**config.mk**
```make
export PLATFORM = ihp-sg13g2
export DESIGN_NAME = iobus_timer_intr
export DESIGN_NICKNAME = d
export VERILOG_FILES = /design/src/rtl/iobus_timer_intr.sv
export SDC_FILE = /design/constraint.sdc
export NUM_CORES = 1
export LEC_CHECK = 0
export BUFFER_PORTS_ARGS = -buffer_cell sg13g2_buf_2
export CORE_UTILIZATION = 58
export DETAILED_ROUTE_END_ITERATION = 6
export GPL_TIMING_DRIVEN = 0
export PLACE_DENSITY = 0.93
export SLEW_MARGIN = 20
export SYNTH_ARGS = -nofsm -noshare
export SYNTH_HDL_FRONTEND = slang
export SYNTH_SLANG_ARGS = --single-unit
```
**constraint.sdc**
```tcl
create_clock -name clk -period 1.9 [get_ports clk]
set_input_delay 0.285 -clock clk [delete_from_list [all_inputs] [get_ports clk]]
set_output_delay 0.285 -clock clk [all_outputs]
set_load 0.05 [all_outputs]
```
**src/rtl/iobus_timer_intr.sv**
```systemverilog
// Memory-mapped timer/counter on the MCU IOBUS: CTRL/PERIOD/COUNT/STATUS window,
// prescaled tick, registered read-back and a level interrupt held until W1C.
module iobus_timer_intr #(
    parameter logic [31:0] BASE_ADDR  = 32'h1100_0100,
    parameter int          PRESCALE_W = 8
) (
    input  logic        clk,
    input  logic        rst_n,
    input  logic [31:0] iobus_addr,
    input  logic [31:0] iobus_out,
    input  logic        iobus_wr,
    output logic [31:0] rd_data,
    output logic        rd_sel,
    output logic        intr
);
    localparam logic [1:0] OFF_CTRL   = 2'd0;
    localparam logic [1:0] OFF_PERIOD = 2'd1;
    localparam logic [1:0] OFF_COUNT  = 2'd2;
    localparam logic [1:0] OFF_STATUS = 2'd3;

    logic                  hit;
    logic [1:0]            offset;
    logic                  wr_ctrl, wr_period, wr_count, wr_status;
    logic                  en, ie, auto_reload;
    logic [PRESCALE_W-1:0] presc, pcnt;
    logic [31:0]           period, count;
    logic                  pend, ovf;
    logic                  tick, match, w1c_pend, w1c_ovf;
    logic [31:0]           ctrl_word, rd_mux;

    assign hit       = (iobus_addr[31:4] == BASE_ADDR[31:4]);
    assign offset    = iobus_addr[3:2];
    assign wr_ctrl   = iobus_wr && hit && (offset == OFF_CTRL);
    assign wr_period = iobus_wr && hit && (offset == OFF_PERIOD);
    assign wr_count  = iobus_wr && hit && (offset == OFF_COUNT);
    assign wr_status = iobus_wr && hit && (offset == OFF_STATUS);

    assign tick     = en && (pcnt == presc);
    assign match    = tick && (count == period);
    assign w1c_pend = wr_status && iobus_out[0];
    assign w1c_ovf  = wr_status && iobus_out[1];

    // A CTRL write of EN takes precedence over the one-shot auto-clear.
    always_ff @(posedge clk or negedge rst_n) begin
        if (!rst_n) begin
            en          <= 1'b0;
            ie          <= 1'b0;
            auto_reload <= 1'b0;
            presc       <= '0;
        end else if (wr_ctrl) begin
            en          <= iobus_out[0];
            ie          <= iobus_out[1];
            auto_reload <= iobus_out[2];
            presc       <= iobus_out[8 +: PRESCALE_W];
        end else if (match && !auto_reload) begin
            en <= 1'b0;
        end
    end

    always_ff @(posedge clk or negedge rst_n) begin
        if (!rst_n) begin
            pcnt <= '0;
        end else if (wr_ctrl || tick) begin
            pcnt <= '0;
        end else if (en) begin
            pcnt <= pcnt + 1'b1;
        end
    end

    always_ff @(posedge clk or negedge rst_n) begin
        if (!rst_n) begin
            period <= '0;
        end else if (wr_period) begin
            period <= iobus_out;
        end
    end

    always_ff @(posedge clk or negedge rst_n) begin
        if (!rst_n) begin
            count <= '0;
        end else if (wr_count) begin
            count <= iobus_out;
        end else if (tick) begin
            count <= match ? 32'd0 : count + 32'd1;
        end
    end

    // A match setting PEND wins over a same-cycle W1C, and then does not flag OVF.
    always_ff @(posedge clk or negedge rst_n) begin
        if (!rst_n) begin
            pend <= 1'b0;
            ovf  <= 1'b0;
        end else begin
            if (match) begin
                pend <= 1'b1;
            end else if (w1c_pend) begin
                pend <= 1'b0;
            end
            if (match && pend && !w1c_pend) begin
                ovf <= 1'b1;
            end else if (w1c_ovf) begin
                ovf <= 1'b0;
            end
        end
    end

    always_comb begin
        ctrl_word                   = '0;
        ctrl_word[0]                = en;
        ctrl_word[1]                = ie;
        ctrl_word[2]                = auto_reload;
        ctrl_word[8 +: PRESCALE_W]  = presc;
    end

    always_comb begin
        rd_mux = '0;
        case (offset)
            OFF_CTRL:   rd_mux = ctrl_word;
            OFF_PERIOD: rd_mux = period;
            OFF_COUNT:  rd_mux = count;
            OFF_STATUS: rd_mux = {30'd0, ovf, pend};
            default:    rd_mux = '0;
        endcase
    end

    always_ff @(posedge clk or negedge rst_n) begin
        if (!rst_n) begin
            rd_data <= '0;
            rd_sel  <= 1'b0;
        end else begin
            rd_data <= hit ? rd_mux : 32'd0;
            rd_sel  <= hit;
        end
    end

    assign intr = pend && ie;

endmodule
```
==> run summary, run 1 <==
CLOCKING
-------------------------------------------------------------------------------------
CTS H-tree lvls                                                                     5
Latest clock arrival within the worst-skew pair                               0.37 ns
Total of hold buffers inserted after clock tree synthesis                           0
Max clock buf depth                                                                 3
CTS root buf                                                             sg13g2_buf_8
Sinks on the clock net                                                            118
Clock-pin transition on the worst setup and hold timing paths                 0.02 ns
Number of buffers added by the clock tree synthesis step                           49
CTS tree                                                                        built

PWR
-------------------------------------------------------------------------------------
Peak VDD IR                                                                 0.00454 V
Int Pwr                                                                       5.90 mW
Switching power total                                                         1.11 mW
Proportion of total power due to net switching                                  15.8%
Power density of the placed cells                                         469 nW/um^2
Clock network fraction of total power                                           49.9%
Share of power burned in combinational logic                                     2.6%
Share of total power in sequential cells                                        47.5%
Static power due to leakage                                                    455 nW

WORST HOLD PATH
-------------------------------------------------------------------------------------
Hold Startpoint                                                          iobus_out[0]
Tightest Hold Check Type                                                 input port to flip-flop

CELLS AND AREA
-------------------------------------------------------------------------------------
Number of nets in the layout                                                      970
Final cell area excluding filler cells                                     15000 um^2
Antenna Cells                                                                       0
Area growth, synth to finish                                                    25.2%
Fraction of final layout cells sized beyond drive strength 1                    24.4%
Layout Utilization                                                              74.7%

ROUTING
-------------------------------------------------------------------------------------
DRC violations left                                                                 0
Length of routed Metal4 wiring                                                3290 um
Wirelength, routed                                                           30400 um
Average detailed-routed wire length per instance                              33.4 um
Count of routing violations after the opening detailed-route iteration            592
Number of detailed-routing iterations run before antenna repair                     5
Via count                                                                        6406
Post-DR vias/cell                                                                7.03
WL Metal3                                                                    12900 um
Antenna viol nets, final                                                            0
Sum of routed wire segments on Metal2                                        14000 um

YOSYS
-------------------------------------------------------------------------------------
Synth area leaders                                                       sg13g2_dfrbpq_1, sg13g2_mux2_1, sg13g2_a22oi_1, sg13g2_xnor2_1, sg13g2_o21ai_1
Cell taking the most area after synthesis                                sg13g2_dfrbpq_1
Post-Synthesis Cell Area                                                   11900 um^2
Synth Warn #                                                                        1
Unique masters post-synth                                                          33
Cells after synthesis                                                             687
Yosys reg bits                                                                    118
Share of synthesized area occupied by flip-flops and latches                    48.4%
Net Count, Synth                                                                  754
Flip-flop cell with the highest count after synthesis                    sg13g2_dfrbpq_1
Syn avg cell area                                                           17.4 um^2
Area share of the leading cell type in the synthesized netlist                  48.4%

GLOBAL ROUTE
-------------------------------------------------------------------------------------
Maximum number of pins on one net before global-route repair                       17
Overall fraction of global-route tracks in use                                  12.8%
Gr ovfl total                                                                       0
Initial antenna violation count                                                     0
First-pass GRT wire length                                                   45700 um
Vias in the first global route                                                   6313

WORST SETUP PATH
-------------------------------------------------------------------------------------
Crit start category                                                         flip-flop
CP Class                                                                 flip-flop to flip-flop
Gate family responsible for the most delay along the worst path          simple AND/OR/NAND/NOR gates
R2r startpoint                                                              count[27]
Critical path capture point type                                            flip-flop
Slowest stage cell, crit path                                            sg13g2_nand4_1
Critical path buffers and inverters                                                 4
Worst-path maximum fanout                                                           8
Arrival time reported for the critical path endpoint                          2.14 ns
Start point of the critical path                                            count[27]
Crit path largest cell delay                                                  0.32 ns
Data required time at the worst endpoint                                      2.14 ns
Ordered list of cells on the worst path                                  buf_8 > buf_4 > xnor2_1 > nand4_1 > nor4_2 > buf_8 > buf_1 > nand4_1 > o21ai_1 > o21ai_1

FLOORPLAN
-------------------------------------------------------------------------------------
Top-level I/O count                                                               101
Die Ht                                                                         179 um
Horizontal die dimension                                                       179 um
Starting utilization of the core area                                           59.7%
Count of inserted tapcells                                                          0
Placement Rows                                                                     37
Area of the core                                                           20000 um^2
Total die area                                                             31900 um^2

PLACED DESIGN
-------------------------------------------------------------------------------------
Sum of net half-perimeters after detailed placement                          21800 um
Pre-CTS WS                                                                  -0.243 ns
Quantity of I/O buffers inserted on ports                                          96
Cell Area, Placed                                                          13300 um^2
Routability Congestion                                                          0.599

STA
-------------------------------------------------------------------------------------
Endpoints failing setup                                                             0
Post-layout min period                                                        1.90 ns
Timing-limited maximum frequency                                              526 MHz
Pin slew with the least headroom to its limit                                0.391 ns
Final clock period utilization by the worst path                                 100%
Clock skew                                                                  0.0140 ns
Worst slew margin                                                               84.4%
Final Hold Violating Endpoints                                                      0
Unrepaired setup endpoints after global routing                                  true
Number of max-fanout violations in the final report                                 1
Worst hold slack                                                            0.0929 ns
Fin worst setup slack                                                    0.0000451 ns
Number of slew-limit violations in the final report                                 0

RUN STATUS
-------------------------------------------------------------------------------------
Violations in the final reports                                          max-fanout violations
Run status                                                               finished, violations left

FLOW RUN
-------------------------------------------------------------------------------------
Number of violations of the max-capacitance limit                                   0

==> area by class of cell <==
type                    count  area [um^2]
repair buffers            165         1430
fillers                   774         5050
clock inverters            10         54.4
inverters                  28          154
flip-flops and latches    118         5780
plain buffers              76         1030
multi-input cells         465         5000
clock buffers              49         1500
==> registers in the layout (all words and copies together) (netlist names) <==
name	flops
auto_reload	1
rd_sel	1
pcnt	8
ovf	1
count	32
ie	1
pend	1
presc	8
period	32
en	1
rd_data	32
==> Yosys cell counts (all sizes together), types with 4 or more instances <==
cell,instances
a21oi,46
a221oi,4
a22oi,60
and2,9
and4,4
buf,76
dfrbpq,118
inv,28
mux2,36
nand2,45
nand3,16
nand4,24
nor2,56
nor2b,8
nor3,23
nor4,18
o21ai,52
or2,6
xnor2,36
xor2,11
==> worst min-delay path: cells and delay by family <==
| family | cells | cell delay [ns] |
|---|---|---|
| AND/OR/NAND/NOR | 1 | 0.04 |
| AO/OA/AOI/OAI | 1 | 0.04 |
| buffers and inverters | 1 | 0.06 |
==> what timing repair did <==
item,4_1_cts,5_1_grt
pin swaps,4,9
setup buffers,2,7
gates resized for setup,6,15
endpoints found under the setup margin,18,25
==> per-layer routing <==
metal	GRT usage, %	share of wire, %	vias to the layer above
Metal5	0.101	0.85	-
Metal4	1.56	11	33
Metal3	19.5	42	493
Metal2	31.5	46	2917
Metal1	-	-	2963
==> metrics by stage <==
| step | setup TNS [ns] | total power [mW] | instances |
|---|---|---|---|
| after global placement | -3.06 | 3.52 | 783 |
| final | 0 | 7.01 | 911 |
| after CTS | 0 | 7.01 | 904 |
| after detailed placement | -5.92 | 3.53 | 843 |
| after global routing | -0.225 | 7.17 | 911 |
| after floorplan | 0 | 3.41 | 687 |
==> power by group through the flow <==
stage / sequential, mW / clock [mW] / combinational (mW)
floorplan: 3.35 / 0 / 0.0608
global placement: 3.36 / 0 / 0.156
detailed placement: 3.35 / 0 / 0.177
CTS: 3.33 / 3.50 / 0.180
global route: 3.33 / 3.64 / 0.195
finish: 3.33 / 3.50 / 0.181
==> cells by family after synthesis <==
group	Yosys count	synth area share, %
AO/OA/AOI/OAI	162	13.5
XOR/XNOR	47	5.71
buffers and inverters	104	9.75
flip-flops	118	48.4
multiplexers	38	6.11
AND/OR/NAND/NOR	218	16.6
==> worst paths after layout <==
| check | endpoint | slack [ns] | depth (start not counted) |
|---|---|---|---|
| hold reg to reg | period[26] | 0.31 | 2 |
| max in group asynchronous | count[27] | 0.82 | 5 |
| hold / removal | en | 0.09 | 3 |
| min in group asynchronous | count[31] | 0.44 | 3 |
| setup / recovery | en | 0.00005 | 10 |
| setup reg to reg | en | 0.00005 | 10 |
==> cell usage in the layout, fill, tap and decap left out, types with 5 or more instances in the layout <==
cell,netlist,routed
sg13g2_nor2b_1,8,8
sg13g2_nor3_1,23,23
sg13g2_buf_2,19,120
sg13g2_o21ai_1,52,52
sg13g2_buf_1,21,77
sg13g2_a21oi_1,44,44
sg13g2_buf_16,0,16
sg13g2_dfrbpq_1,118,118
sg13g2_nor2_1,56,56
sg13g2_xor2_1,11,11
sg13g2_buf_8,18,52
sg13g2_or2_1,6,6
sg13g2_mux2_1,36,36
sg13g2_and2_1,9,9
sg13g2_nand3_1,16,16
sg13g2_nand4_1,24,24
sg13g2_nor4_2,5,5
sg13g2_a22oi_1,60,60
sg13g2_xnor2_1,36,36
sg13g2_inv_1,27,37
sg13g2_nand2_1,44,44
sg13g2_buf_4,18,25
sg13g2_nor4_1,13,13
No activity file was read; power rests on OpenSTA's default activity.
==> run 2, diff against run 1 <==
==> constraint.sdc (replaced) <==
create_clock -name clk -period 1.9 [get_ports clk]
set_input_delay 0.095 -clock clk [delete_from_list [all_inputs] [get_ports clk]]
set_output_delay 0.095 -clock clk [all_outputs]
set_load 0.05 [all_outputs]
==> run 2 against run 1 <==
- the flow finishes with violations (max-fanout violations, negative setup slack)
- worst setup slack worse by 0.0082 ns
- non-clock buffer count is 37 higher
- core utilization is 2.8 points higher
- final area is 3.8% higher
- critical path type unchanged
- critical path depth is 2 higher
- combinational power is 24% higher
- first-iteration DRC count is 20% higher
- wire length is 8.5% higher
- clock power hardly changed
- flip-flop and latch count stayed put
==> run summary, run 2 (synthesized netlist as in run 1, its figures left out) <==
STA
-------------------------------------------------------------------------------------
Final Hold Violating Endpoints                                                      0   unchanged
Pin slew with the least headroom to its limit                                0.389 ns   -0.00188 ns
Number of max-fanout violations in the final report                                 1   unchanged
Number of slew-limit violations in the final report                                 0   unchanged
Final clock period utilization by the worst path                                 100%   +0.43 points
Post-layout min period                                                        1.91 ns   +0.00818 ns
Clock skew                                                                  0.0170 ns   +0.00303 ns
Worst slew margin                                                               84.5%   about the same
Endpoints failing setup                                                             1   +1
Fin worst setup slack                                                     -0.00814 ns   -0.00818 ns
Timing-limited maximum frequency                                              524 MHz   -0.43%

GLOBAL ROUTE
-------------------------------------------------------------------------------------
Vias in the first global route                                                   6567   +4.0%
Initial antenna violation count                                                     0   unchanged
Maximum number of pins on one net before global-route repair                       17   unchanged
Gr ovfl total                                                                       0   unchanged
First-pass GRT wire length                                                   48200 um   +5.5%
Overall fraction of global-route tracks in use                                  13.6%   +0.75 points

WORST SETUP PATH
-------------------------------------------------------------------------------------
Critical path buffers and inverters                                                 6   +2
Data required time at the worst endpoint                                      2.13 ns   about the same
Critical path capture point type                                            flip-flop
Flop2flop setup slack                                                       -0.008 ns   about the same
Crit start category                                                         flip-flop
R2r startpoint                                                              count[27]
Crit path top cell by count                                              sg13g2_buf_4
Endpoint of the worst register-to-register path                             count[10]
Crit path largest cell delay                                                  0.24 ns   -0.08 ns
Slowest stage cell, crit path                                            sg13g2_nor4_2
CP Class                                                                 flip-flop to flip-flop
Ordered list of cells on the worst path                                  buf_8 > buf_4 > xnor2_1 > nand4_1 > nor4_2 > buf_8 > buf_4 > nand2_2 > buf_2 > buf_4 > a21oi_1 > o21ai_1
Gate family responsible for the most delay along the worst path          buffers and inverters
Arrival time reported for the critical path endpoint                          2.13 ns   about the same
Worst-path maximum fanout                                                           8   unchanged
Worst reg2reg path depth                                                           12   +2

PLACED DESIGN
-------------------------------------------------------------------------------------
Quantity of I/O buffers inserted on ports                                          96   unchanged
Routability Congestion                                                          0.599   unchanged
Cell Area, Placed                                                          13300 um^2   unchanged
Sum of net half-perimeters after detailed placement                          21800 um   unchanged

PWR
-------------------------------------------------------------------------------------
Static power due to leakage                                                    439 nW   -3.6%
Total power draw                                                              7.08 mW   +1.0%
Peak VDD IR                                                                 0.00355 V   -22%
Power density of the placed cells                                         456 nW/um^2   -2.7%

CELLS AND AREA
-------------------------------------------------------------------------------------
Commonest non-fill, non-tap cells in the layout                          sg13g2_buf_2, sg13g2_dfrbpq_1, sg13g2_buf_1
Biggest regs                                                             count x32, period x32, rd_data x32
Area growth, synth to finish                                                    29.9%
Antenna Cells                                                                       0   unchanged
Fraction of final layout cells sized beyond drive strength 1                    23.5%   -0.85 points
Number of nets in the layout                                                     1007   +3.8%
Most common cell after layout, fill and taps aside                       sg13g2_buf_2
Final cell area excluding filler cells                                     15500 um^2   +3.8%

ROUTING
-------------------------------------------------------------------------------------
Average detailed-routed wire length per instance                              34.8 um   +4.2%
Antenna viol nets, final                                                            0   unchanged
Number of detailed-routing iterations run before antenna repair                     5   unchanged
Count of routing violations after the opening detailed-route iteration            710   +20%
Post-DR vias/cell                                                                7.20   +2.4%
Via count                                                                        6828   +6.6%
Wirelength, routed                                                           33000 um   +8.5%
DRC violations left                                                                 0   unchanged

FLOW RUN
-------------------------------------------------------------------------------------
Number of violations of the max-capacitance limit                                   0   unchanged

CLOCKING
-------------------------------------------------------------------------------------
CTS root buf                                                             sg13g2_buf_8
Max clock buf depth                                                                 3   unchanged
Number of buffers added by the clock tree synthesis step                           49   unchanged
Clock-pin transition on the worst setup and hold timing paths                 0.02 ns   about the same
CTS H-tree lvls                                                                     5   unchanged
CTS tree                                                                        built
Latest clock arrival within the worst-skew pair                               0.37 ns   about the same
Sinks on the clock net                                                            118   unchanged

WORST HOLD PATH
-------------------------------------------------------------------------------------
Hold Startpoint                                                              iobus_wr
Endpoint of the worst hold path                                                   ovf
Worst hold path stage count                                                         4   +1
Tightest Hold Check Type                                                 input port to flip-flop

FLOORPLAN
-------------------------------------------------------------------------------------
Area of the core                                                           20000 um^2   unchanged
Total die area                                                             31900 um^2   unchanged
Placement Rows                                                                     37   unchanged
Starting utilization of the core area                                           59.7%   unchanged
Horizontal die dimension                                                       179 um   unchanged
Count of inserted tapcells                                                          0   unchanged
Top-level I/O count                                                               101   unchanged
Die Ht                                                                         179 um   unchanged

RUN STATUS
-------------------------------------------------------------------------------------
Violations in the final reports                                          max-fanout violations, negative setup slack
Run status                                                               finished, violations left

## run 2: cell types whose count changed in the layout (fill, tap and decap cells not counted)
cell                  before  now
sg13g2_buf_2             120  119
sg13g2_buf_4              25   26
sg13g2_dlygate4sd3_1       0   32
sg13g2_buf_1              77   82
sg13g2_a21oi_1            44   43
sg13g2_a21oi_2             2    3
## run 2: area by class of cell
class | count | area [um^2]
Clock buffer | 49 | 1500
Timing Repair Buffer | 202 | 2000
Inverter | 28 | 154
Clock inverter | 10 | 54.4
Multi-Input combinational cell | 465 | 5010
Sequential cell | 118 | 5780
Buffer | 76 | 1030
Fill cell | 697 | 4480
## run 2: per-layer routing
layer / global-route usage, % / up-vias / routed length (um) / share of wire, %
Metal3: 20.0 / 681 / 13500 / 41
Metal5: 0.271 / - / 343 / 1.0
Metal2: 33.5 / 3083 / 14400 / 44
Metal1: - / 3038 / - / -
Metal4: 2.19 / 26 / 4730 / 14
## run 2: worst max path at each step
stage | startpoint | endpoint | depth (start not counted)
after floorplan | count[16] | en | 8
after global placement | rst_n | period[17] | 1
after detailed placement | count[27] | count[13] | 12
after CTS | count[27] | count[16] | 12
after global routing | count[17] | count[21] | 11
final | count[27] | count[10] | 12
## run 2: metrics by stage
stage | TNS (ns) | cells | utilization (%) | hold WS (ns) | setup WS (ns)
6_report | -0.00814 | 948 | 77.6 | 0.0996 | -0.00814
5_1_grt | -0.236 | 948 | 77.6 | 0.0580 | -0.0515
4_1_cts | 0 | 936 | 76.8 | 0.0398 | 0.00278
3_5_place_dp | -3.04 | 843 | 66.2 | 0.275 | -0.243
3_3_place_gp | 0 | 783 | 64.1 | 0.263 | 0.141
2_1_floorplan | 0 | 687 | - | 0.191 | 0.580
## run 2: repair_timing
action,CTS,global route
setup buffers,2,12
endpoints found under the setup margin,18,22
resized for setup,6,15
pin swaps,4,9
hold endpoints to repair,75,0
hold buffers,32,0
## run 2: report_power, final
group	internal [mW]	switching [mW]
logic	0.109	0.116
registers	3.32	0.0132
clock network	2.51	1.02
total	5.93	1.15
## run 2: worst min-delay path, cell delays in order
cell            delay (ns)
sg13g2_buf_2          0.10
sg13g2_nand4_1        0.10
sg13g2_o21ai_1        0.08
sg13g2_o21ai_1        0.04
==> run 3, diff against run 2 <==
--- a/config.mk
+++ b/config.mk
@@ -6,6 +6,7 @@
 export NUM_CORES = 1
 export LEC_CHECK = 0
 export BUFFER_PORTS_ARGS = -buffer_cell sg13g2_buf_2
+export CORE_ASPECT_RATIO = 1.25
 export CORE_UTILIZATION = 58
 export DETAILED_ROUTE_END_ITERATION = 6
 export GPL_TIMING_DRIVEN = 0
==> run 3 against run 2 <==
- the run ends with design-rule violations, max-fanout violations unresolved
- maximum frequency is 1.4% higher
- clock skew decreased by 0.0095 ns
- via count up 3.5%
- final area up 0.30%
- core utilization fell by 0.78 points
- non-clock buffer count rose by 3
- critical path type unchanged
- critical endpoint is now count[12]
- highest routed layer unchanged
==> run summary, run 3 (synthesized netlist as in run 1, its figures left out) <==
PLACED DESIGN
-------------------------------------------------------------------------------------
Sum of net half-perimeters after detailed placement                          21900 um   +0.50%
Quantity of I/O buffers inserted on ports                                          96   unchanged
Pre-CTS WS                                                                  -0.283 ns   -0.0398 ns
Routability Congestion                                                          0.494   -18%
Cell Area, Placed                                                          13300 um^2   about the same

WORST SETUP PATH
-------------------------------------------------------------------------------------
Arrival time reported for the critical path endpoint                          2.12 ns   about the same
Slowest stage cell, crit path                                            sg13g2_nor4_2
Endpoint of the worst register-to-register path                             count[12]
Critical path capture point type                                            flip-flop
Crit path largest cell delay                                                  0.25 ns   about the same
CP Class                                                                 flip-flop to flip-flop
Data required time at the worst endpoint                                      2.13 ns   about the same
Crit start category                                                         flip-flop
Worst reg2reg path depth                                                           12   unchanged
Ordered list of cells on the worst path                                  buf_8 > buf_4 > xnor2_1 > nand4_1 > nor4_2 > buf_1 > buf_1 > a21oi_2 > buf_2 > buf_2 > a21oi_1 > a22oi_1
Flop2flop setup slack                                                         0.02 ns   +0.03 ns
Worst-path maximum fanout                                                           8   unchanged
R2r startpoint                                                              count[27]

WORST HOLD PATH
-------------------------------------------------------------------------------------
Endpoint of the worst hold path                                                   ovf
Tightest Hold Check Type                                                 input port to flip-flop
Hold Startpoint                                                              iobus_wr
Worst hold path stage count                                                         4   unchanged

GLOBAL ROUTE
-------------------------------------------------------------------------------------
Gr ovfl total                                                                       0   unchanged
Vias in the first global route                                                   6576   +0.14%
Maximum number of pins on one net before global-route repair                       17   unchanged
First-pass GRT wire length                                                   49200 um   +2.0%
Initial antenna violation count                                                     0   unchanged
Overall fraction of global-route tracks in use                                  13.8%   +0.22 points

STA
-------------------------------------------------------------------------------------
Final Hold Violating Endpoints                                                      0   unchanged
Worst slew margin                                                               85.4%   +0.94 points
Clock skew                                                                 0.00749 ns   -0.00953 ns
Number of slew-limit violations in the final report                                 0   unchanged
Endpoints failing setup                                                             0   -1
Final clock period utilization by the worst path                                99.1%   -1.4 points
Number of max-fanout violations in the final report                                 1   unchanged
Fin worst setup slack                                                       0.0176 ns   +0.0257 ns
Timing-limited maximum frequency                                              531 MHz   +1.4%
Post-layout min period                                                        1.88 ns   -0.0257 ns
Worst hold slack                                                            0.0558 ns   -0.0438 ns
Pin slew with the least headroom to its limit                                0.365 ns   -0.0235 ns

FLOORPLAN
-------------------------------------------------------------------------------------
Starting utilization of the core area                                           58.9%   -0.78 points
Horizontal die dimension                                                       163 um   -8.5%
Top-level I/O count                                                               101   unchanged
Total die area                                                             31900 um^2   +0.20%
Area of the core                                                           20300 um^2   +1.3%
Count of inserted tapcells                                                          0   unchanged
Placement Rows                                                                     42   +14%
Die Ht                                                                         195 um   +9.5%

PWR
-------------------------------------------------------------------------------------
Total power draw                                                              7.09 mW   +0.15%
Power density of the placed cells                                         456 nW/um^2   -0.15%
Peak VDD IR                                                                 0.00752 V   +110%
Static power due to leakage                                                    452 nW   +3.0%

ROUTING
-------------------------------------------------------------------------------------
Via count                                                                        7065   +3.5%
Sum of routed wire segments on Metal2                                        15700 um   +9.3%
Antenna viol nets, final                                                            0   unchanged
Top layer used by detailed routing                                             Metal5
Wirelength, routed                                                           33900 um   +2.9%
Count of routing violations after the opening detailed-route iteration            917   +29%
Length of routed Metal4 wiring                                                5700 um   +20%
WL Metal3                                                                    12300 um   -9.2%
Average detailed-routed wire length per instance                              35.7 um   +2.5%
Number of detailed-routing iterations run before antenna repair                     7   +2
Post-DR vias/cell                                                                7.43   +3.1%
DRC violations left                                                                 1   +1

CELLS AND AREA
-------------------------------------------------------------------------------------
Commonest non-fill, non-tap cells in the layout                          sg13g2_buf_2, sg13g2_dfrbpq_1, sg13g2_buf_1
Area growth, synth to finish                                                    30.3%
Number of nets in the layout                                                     1010   +0.30%
Fraction of final layout cells sized beyond drive strength 1                    23.3%   -0.18 points
Filler instances                                                                  718   +3.0%
Final cell area excluding filler cells                                     15600 um^2   +0.30%
Antenna Cells                                                                       0   unchanged
Biggest regs                                                             count x32, period x32, rd_data x32

FLOW RUN
-------------------------------------------------------------------------------------
Number of violations of the max-capacitance limit                                   0   unchanged

CLOCKING
-------------------------------------------------------------------------------------
CTS root buf                                                             sg13g2_buf_8
Clock-pin transition on the worst setup and hold timing paths                 0.02 ns   about the same
Max clock buf depth                                                                 3   unchanged
Sinks on the clock net                                                            118   unchanged
CTS H-tree lvls                                                                     5   unchanged
Number of buffers added by the clock tree synthesis step                           49   unchanged
Latest clock arrival within the worst-skew pair                               0.37 ns   about the same
CTS tree                                                                        built

RUN STATUS
-------------------------------------------------------------------------------------
Run status                                                               finished, violations left
Violations in the final reports                                          design-rule violations, max-fanout violations

-- run 3: cell types whose count changed in the layout (fill, tap and decap cells not counted) --
cell / change
sg13g2_buf_4: -3
sg13g2_buf_1: +4
sg13g2_buf_8: +3
sg13g2_buf_2: -1
-- run 3: repair_timing --
action | CTS | global route
setup buffers | 2 | 14
hold buffers | 32 | 0
resized for setup | 10 | 13
endpoints found under the hold margin | 74 | 0
pin swaps | 4 | 10
setup endpoints to repair | 27 | 23
-- run 3: final cells by class --
class | instances | area, um^2 | share of cell area (%)
Timing Repair Buffer | 205 | 2030 | 13.0
Buffer | 76 | 1040 | 6.68
Clock inverter | 10 | 54.4 | 0.350
Inverter | 28 | 154 | 0.991
Clock buffer | 49 | 1500 | 9.66
Multi-Input combinational cell | 465 | 5010 | 32.2
Sequential cell | 118 | 5780 | 37.1
-- run 3: worst max-delay path by stage --
stage	slack (ns)	end	start	depth (start not counted)
2_1_floorplan	0.58	en	count[16]	8
3_3_place_gp	0.14	pcnt[5]	rst_n	1
3_5_place_dp	-0.28	count[13]	count[27]	12
4_1_cts	0.006	count[9]	count[25]	12
5_1_grt	-0.05	count[29]	count[27]	12
6_report	0.02	count[12]	count[27]	12
-- run 3: routing by layer --
metal	vias up	track usage, %
Metal5	-	0.124
Metal3	722	17.9
Metal1	3047	-
Metal2	3250	36.1
Metal4	46	3.23
-- run 3: through the flow --
| stage | setup TNS [ns] | instances | utilization, % |
|---|---|---|---|
| floorplan | 0 | 687 | - |
| global placement | 0 | 783 | 63.2 |
| detailed placement | -4.43 | 844 | 65.4 |
| CTS | 0 | 937 | 75.8 |
| global route | -0.516 | 951 | 76.8 |
| finish | 0 | 951 | 76.8 |
-- run 3: critical path: cells and delay by family, from the launching register on --
| kind | cells | cell delay [ns] |
|---|---|---|
| xor+xnor | 1 | 0.17 |
| buf+inv | 6 | 0.62 |
| simple gates | 2 | 0.45 |
| flops | 1 | 0.18 |
| compound gates | 3 | 0.29 |
-- run 3: power by group --
part	internal [mW]	switching, mW	total [mW]
Combinational	0.109	0.117	0.226
Clock	2.51	1.03	3.54
Sequential	3.32	0.0111	3.33
Total	5.93	1.16	7.09
